===== config.mk =====
export PLATFORM = ihp-sg13g2
export DESIGN_NAME = muldiv_sequencer_flat
export DESIGN_NICKNAME = d
export VERILOG_FILES = /design/src/rtl/muldiv_sequencer_if.sv /design/src/rtl/muldiv_sequencer.sv /design/src/flat_wrapper.sv
export SDC_FILE = /design/constraint.sdc
export NUM_CORES = 1
export LEC_CHECK = 0
export BUFFER_PORTS_ARGS = -buffer_cell sg13g2_buf_2
export CAP_MARGIN = 20
export CELL_PAD_IN_SITES_DETAIL_PLACEMENT = 0
export CELL_PAD_IN_SITES_GLOBAL_PLACEMENT = 2
export CORE_ASPECT_RATIO = 0.6
export CORE_MARGIN = 20
export CORE_UTILIZATION = 35
export DETAILED_ROUTE_END_ITERATION = 10
export PLACE_DENSITY_LB_ADDON = 0.1
export SLEW_MARGIN = 20
export SYNTH_ARGS = -nofsm -noshare
export SYNTH_HDL_FRONTEND = slang
export SYNTH_SLANG_ARGS = --single-unit

===== constraint.sdc =====
create_clock -name clk -period 5.3 [get_ports clk]
set_input_delay 0.265 -clock clk [delete_from_list [all_inputs] [get_ports clk]]
set_output_delay 0.265 -clock clk [all_outputs]
set_load 0.01 [all_outputs]

===== src/rtl/muldiv_sequencer_if.sv =====
// muldiv_sequencer_if: request/response bundle between the core (master) and the mul/div sequencer (slave)
// req_valid/req_ready/op/operand_a/operand_b/flush toward the sequencer; busy/resp_valid/result back to the core
interface muldiv_sequencer_if #(
  parameter int XLEN = 32
);
  logic            req_valid;
  logic            req_ready;
  logic [2:0]      op;
  logic [XLEN-1:0] operand_a;
  logic [XLEN-1:0] operand_b;
  logic            flush;
  logic            busy;
  logic            resp_valid;
  logic [XLEN-1:0] result;
  modport master (
    output req_valid, op, operand_a, operand_b, flush,
    input  req_ready, busy, resp_valid, result
  );
  modport slave (
    input  req_valid, op, operand_a, operand_b, flush,
    output req_ready, busy, resp_valid, result
  );
endinterface


===== src/rtl/muldiv_sequencer.sv =====
// muldiv_sequencer: bit-serial RV32M multiply/divide unit, one operation per handshake, one bit per cycle
// clk/rst: clock and synchronous active-high reset; bus: slave side of muldiv_sequencer_if
module muldiv_sequencer #(
  parameter int XLEN = 32
) (
  input  logic              clk,
  input  logic              rst,
  muldiv_sequencer_if.slave bus
);
  localparam int CNT_W = $clog2(XLEN);
  typedef enum logic [2:0] {IDLE, PREP, ITER, FIX, DONE} state_t;
  state_t            r_state, w_next;
  logic [2:0]        r_op;
  logic [XLEN-1:0]   r_a, r_b, r_quot, r_result;
  logic [XLEN:0]     r_rem;
  logic [2*XLEN:0]   r_acc;
  logic [CNT_W-1:0]  r_cnt;
  logic              r_neg, r_rem_neg;
  logic              w_hs, w_a_sgn, w_b_sgn, w_neg_a, w_neg_b, w_special, w_ge;
  logic [XLEN-1:0]   w_mag_a, w_mag_b, w_special_res, w_quot, w_rem, w_fix;
  logic [XLEN:0]     w_sum, w_diff;
  logic [XLEN+1:0]   w_shift;
  logic [2*XLEN-1:0] w_prod;
  assign w_hs    = bus.req_valid & bus.req_ready;
  assign w_a_sgn = (r_op == 3'b001) | (r_op == 3'b010) | (r_op == 3'b100) | (r_op == 3'b110);
  assign w_b_sgn = (r_op == 3'b001) | (r_op == 3'b100) | (r_op == 3'b110);
  assign w_neg_a = w_a_sgn & r_a[XLEN-1];
  assign w_neg_b = w_b_sgn & r_b[XLEN-1];
  assign w_mag_a = w_neg_a ? -r_a : r_a;
  assign w_mag_b = w_neg_b ? -r_b : r_b;
  // Divide by zero and signed -2^(XLEN-1) / -1 skip the iteration entirely
  assign w_special = r_op[2] & ((r_b == '0) | (~r_op[0] & (r_a == {1'b1, {(XLEN-1){1'b0}}}) & (&r_b)));
  assign w_special_res = r_op[1] ? ((r_b == '0) ? r_a : '0) : ((r_b == '0) ? '1 : r_a);
  // Multiply: the extra top accumulator bit keeps the carry of the add before the right shift
  assign w_sum   = r_acc[2*XLEN:XLEN] + {1'b0, r_a};
  // Divide: r_quot starts as the dividend, its MSB feeds the remainder as quotient bits enter at the LSB
  assign w_shift = {r_rem, r_quot[XLEN-1]};
  assign w_ge    = w_shift >= {2'b00, r_b};
  assign w_diff  = w_shift[XLEN:0] - {1'b0, r_b};
  assign w_prod  = r_neg ? -r_acc[2*XLEN-1:0] : r_acc[2*XLEN-1:0];
  assign w_quot  = r_neg ? -r_quot : r_quot;
  assign w_rem   = r_rem_neg ? -r_rem[XLEN-1:0] : r_rem[XLEN-1:0];
  assign w_fix   = r_op[2] ? (r_op[1] ? w_rem : w_quot)
                           : ((r_op[1:0] == 2'b00) ? w_prod[XLEN-1:0] : w_prod[2*XLEN-1:XLEN]);
  always_ff @(posedge clk) begin
    if (rst) r_state <= IDLE;
    else     r_state <= w_next;
  end
  always_comb begin
    w_next = bus.flush            ? IDLE :
             (r_state == IDLE)    ? (w_hs ? PREP : IDLE) :
             (r_state == PREP)    ? (w_special ? DONE : ITER) :
             (r_state == ITER)    ? ((r_cnt == '0) ? FIX : ITER) :
             (r_state == FIX)     ? DONE : IDLE;
  end
  always_comb begin
    bus.req_ready  = (r_state == IDLE) & ~bus.flush & ~rst;
    bus.busy       = r_state != IDLE;
    bus.resp_valid = r_state == DONE;
  end
  assign bus.result = r_result;
  always_ff @(posedge clk) begin
    if (rst) begin
      r_op      <= '0;
      r_a       <= '0;
      r_b       <= '0;
      r_quot    <= '0;
      r_rem     <= '0;
      r_acc     <= '0;
      r_cnt     <= '0;
      r_neg     <= 1'b0;
      r_rem_neg <= 1'b0;
      r_result  <= '0;
    end else begin
      if (w_hs) begin
        r_op <= bus.op;
        r_a  <= bus.operand_a;
        r_b  <= bus.operand_b;
      end
      if (r_state == PREP) begin
        r_neg     <= w_neg_a ^ w_neg_b;
        r_rem_neg <= w_neg_a;
        r_a       <= w_mag_a;
        r_b       <= w_mag_b;
        r_acc     <= {{(XLEN+1){1'b0}}, w_mag_b};
        r_rem     <= '0;
        r_quot    <= w_mag_a;
        r_cnt     <= CNT_W'(XLEN-1);
        if (w_special & ~bus.flush) r_result <= w_special_res;
      end
      if (r_state == ITER) begin
        r_acc  <= {1'b0, (r_acc[0] ? w_sum : r_acc[2*XLEN:XLEN]), r_acc[XLEN-1:1]};
        r_rem  <= w_ge ? w_diff : w_shift[XLEN:0];
        r_quot <= {r_quot[XLEN-2:0], w_ge};
        r_cnt  <= r_cnt - 1'b1;
      end
      if ((r_state == FIX) & ~bus.flush) r_result <= w_fix;
    end
  end
endmodule


===== src/flat_wrapper.sv =====
// flat-port wrapper written by rule: the top's interface ports become plain ports
module muldiv_sequencer_flat 
#(
  parameter int XLEN = 32
)
  (clk, rst, bus_req_valid, bus_op, bus_operand_a, bus_operand_b, bus_flush, bus_req_ready, bus_busy, bus_resp_valid, bus_result);
  muldiv_sequencer_if #(.XLEN(XLEN)) bus_i ();
  input  logic clk;
  input  logic rst;
  input wire logic [$bits(bus_i.req_valid)-1:0] bus_req_valid;
  input wire logic [$bits(bus_i.op)-1:0] bus_op;
  input wire logic [$bits(bus_i.operand_a)-1:0] bus_operand_a;
  input wire logic [$bits(bus_i.operand_b)-1:0] bus_operand_b;
  input wire logic [$bits(bus_i.flush)-1:0] bus_flush;
  output wire logic [$bits(bus_i.req_ready)-1:0] bus_req_ready;
  output wire logic [$bits(bus_i.busy)-1:0] bus_busy;
  output wire logic [$bits(bus_i.resp_valid)-1:0] bus_resp_valid;
  output wire logic [$bits(bus_i.result)-1:0] bus_result;
  assign bus_i.req_valid = bus_req_valid;
  assign bus_i.op = bus_op;
  assign bus_i.operand_a = bus_operand_a;
  assign bus_i.operand_b = bus_operand_b;
  assign bus_i.flush = bus_flush;
  assign bus_req_ready = bus_i.req_ready;
  assign bus_busy = bus_i.busy;
  assign bus_resp_valid = bus_i.resp_valid;
  assign bus_result = bus_i.result;
  muldiv_sequencer #(.XLEN(XLEN)) u_core (.clk(clk), .rst(rst), .bus(bus_i));
endmodule

==> impl_metrics.tcl <==
set metrics [dict create \
    outcome "finished clean" \
    routedWlPerCell_um 36.9 \
    clock_tree.root_cell "buf_16" \
    die_area_um2 138000 \
    final_cell_mix "359 x nand2_1, 311 x o21ai_1, 284 x buf_1, 279 x a21oi_1, 274 x nor2_1" \
    cts.sinks 238 \
    synthSimpleGateAreaFrac_pct 26.0 \
    grt_pass1_vias 21748 \
    slowest_stage "nand4_1" \
    die_w_um 466 \
    grt_use_total_pct 11.0 \
    layout.nets 3321 \
    fin_crit_ns 3.91 \
    ant_nets 0 \
    slew_headroom_pct 58.8 \
    clock_latency_ns 0.28 \
    antenna_cells 0 \
    path_depth 12 \
    synth_cells 3023 \
    rows 66 \
    drv_fanout 0 \
    synthToLayoutAreaGrowth_pct 7.87 \
    critPathKind "register to register" \
    viasPerCell 6.48 \
    synth-xor-area-share_pct 9.51 \
    period_share_pct 73.7 \
    firstDrtPassIters 5 \
    place_hpwl_um 99700 \
    cts_tree "done" \
    power_leakage_uw 4.19 \
    htree_levels 3 \
    route.detailed.drc 0 \
    rsz0062_at_grt "false" \
    numCtsBuffers 39 \
    switching_share_pct 23.6 \
    cp_num_buf_inv 0 \
    tap_cells 0 \
    ys_seq_area_share_pct 30.6 \
    reg2reg_depth 12 \
    fin_skew_ns 0.00872 \
    vias 21081 \
    power_frac_comb_pct 15.6 \
    worst_setup_path_end_kind "register" \
    crit_family "simple AND/OR/NAND/NOR gates" \
    power.density_nw_per_um2 123 \
    drv_cap 0 \
    drv_slew 0 \
    whs_path_depth 2 \
    max_stage_delay_ns 0.80 \
    core_um2 106000 \
    grt_antenna_before_repair 0 \
    arrival_ns 4.06 \
    grt_first_pass_wirelength_um 171000 \
    cp.required_ns 5.46 \
    cp-start-kind "register" \
    yosysWarnings 1 \
    synthDistinctLibCells 37 \
    place_inst 3209 \
    die_y_um 296 \
    cp_cell_sequence "nor4_1 > nand4_1 > nor4_1 > nand4_1 > nand2b_1 > o21ai_1 > xor2_1 > nand2_1 > a22oi_1 > o21ai_1 > a221oi_1 > nor2_1" \
    syn_area_um2 38200 \
    grt_max_degree 9 \
    io_pins 106 \
    pwr-share-seq_pct 49.5 \
    initial_utilization_pct 35.9 \
    finalHoldViolCount 0 \
    worstMarginPinSlew_ns 1.03 \
    grt-ovfl-total 0 \
    port_buffers 105 \
    worstPathMaxFanout 8 \
    finalSetupViolations 0 \
    cts_max_path_buffers 3 \
    cts_hold_buf 0 \
    gp_congestion 0.517 \
    internal_power_uw 3870 \
    ys.flop_type "dfrbpq_1" \
    syn_avg_cell_area_um2 12.6 \
    ir_worst_vdd_mv 2.50 \
    p_total_uw 5060 \
    ys_ff_latch 238 \
    finalWirelength_um 120000 \
    mostFrequentLayoutCell "nand2_1" \
    p_sw_uw 1190 \
    post-route-util_pct 38.8 \
    cts_resized 0 \
    drtIter0Drc 1031 \
    synth_mux_area_share_pct 1.76 \
    clk_pin_slew_ns 0.03 \
    finalNonFillerCells 3251 \
    drive_gt1_share_pct 4.86 \
    cts_setup_buffers 0 \
    synth_comb_area_leader "simple AND/OR/NAND/NOR gates" \
    synth_compound_area_share_pct 21.6 \
    hold_path.class "input pin to register" \
    fin_setup_tns_ns 0 \
    max_clock_freq_mhz 256 \
    clkPwrFrac_pct 34.9 \
]
-- power groups by stage --
| stage | Sequential (µW) | Clock, µW | Combinational, µW |
|---|---|---|---|
| 2_1_floorplan | 2500 | 0 | 587 |
| 3_3_place_gp | 2520 | 0 | 762 |
| 3_5_place_dp | 2520 | 0 | 766 |
| 4_1_cts | 2500 | 1780 | 770 |
| 5_1_grt | 2510 | 1850 | 861 |
| 6_report | 2500 | 1770 | 788 |
-- per-stage QoR --
stage / setup WS (ns) / area, µm² / hold slack (ns)
2_1_floorplan: 3.11 / 39900 / 0.266
5_1_grt: 1.35 / 41200 / 0.0887
4_1_cts: 1.74 / 41200 / 0.0823
3_3_place_gp: 1.65 / 39300 / 0.289
3_5_place_dp: 1.76 / 39300 / 0.301
6_report: 1.39 / 41200 / 0.140
-- area by class of cell --
class,count,area (µm²)
Clock buffer,41,1860
Clock inverter,1,7.26
Fill cell,7010,65100
Inverter,77,419
Multi-Input combinational cell,2267,22500
Sequential cell,238,11700
Tie cell,238,1730
Timing Repair Buffer,389,3010
-- Yosys cell counts (all sizes together), types with 77 or more instances --
| library cell | instances | share of area, % |
|---|---|---|
| o21ai | 311 | 7.4 |
| xor2 | 81 | 3.1 |
| a21oi | 279 | 6.6 |
| buf | 440 | 9.4 |
| a22oi | 121 | 3.4 |
| nor3 | 90 | 2.2 |
| nand2 | 360 | 6.9 |
| nor2 | 274 | 5.2 |
| nand3 | 77 | 1.8 |
| inv | 77 | 1.1 |
| dfrbpq | 238 | 31 |
| xnor2 | 169 | 6.4 |
| a221oi | 80 | 3.0 |
-- sequential cells by signal, summed over array words and instances (netlist names) --
name and count:
u_core.bus.result 32, u_core.r_a 32, u_core.r_acc 64, u_core.r_b 32, u_core.r_cnt 5, u_core.r_neg 1
u_core.r_op 3, u_core.r_quot 32, u_core.r_rem 33, u_core.r_rem_neg 1, u_core.r_state 3
-- path summary, 6_finish.rpt --
| kind | slack (ns) | to | from |
|---|---|---|---|
| setup / recovery | 1.39 | u_core.bus.result[29]$_SDFFE_PP0P_ | u_core.r_acc[15]$_SDFFE_PP0P_ |
| hold / removal | 0.14 | u_core.r_state[1]$_SDFF_PP0_ | bus_flush |
| setup reg to reg | 1.39 | u_core.bus.result[29]$_SDFFE_PP0P_ | u_core.r_acc[15]$_SDFFE_PP0P_ |
| hold reg to reg | 0.30 | u_core.r_cnt[3]$_SDFFE_PP0P_ | u_core.r_cnt[3]$_SDFFE_PP0P_ |
-- routing by layer --
metal   track usage [%]  share of wire, %  routed length, µm  vias up
Metal1                -                 -                  -    10651
Metal2             19.9                41              48900     9995
Metal3             23.2                57              68100      407
Metal4           0.0867               1.7               2030       28
Metal5            0.299              0.79                952        -
-- logic make-up (layout without fill, tap and decap cells) --
logic type             after synthesis  after routing
flip-flops                         238            238
AND/OR/NAND/NOR                   1157           1157
XOR/XNOR                           250            250
AO/OA/AOI/OAI                      824            824
buffers and inverters              517            508
multiplexers                        36             36
other                                1            238
No activity file was read; power rests on OpenSTA's default activity.
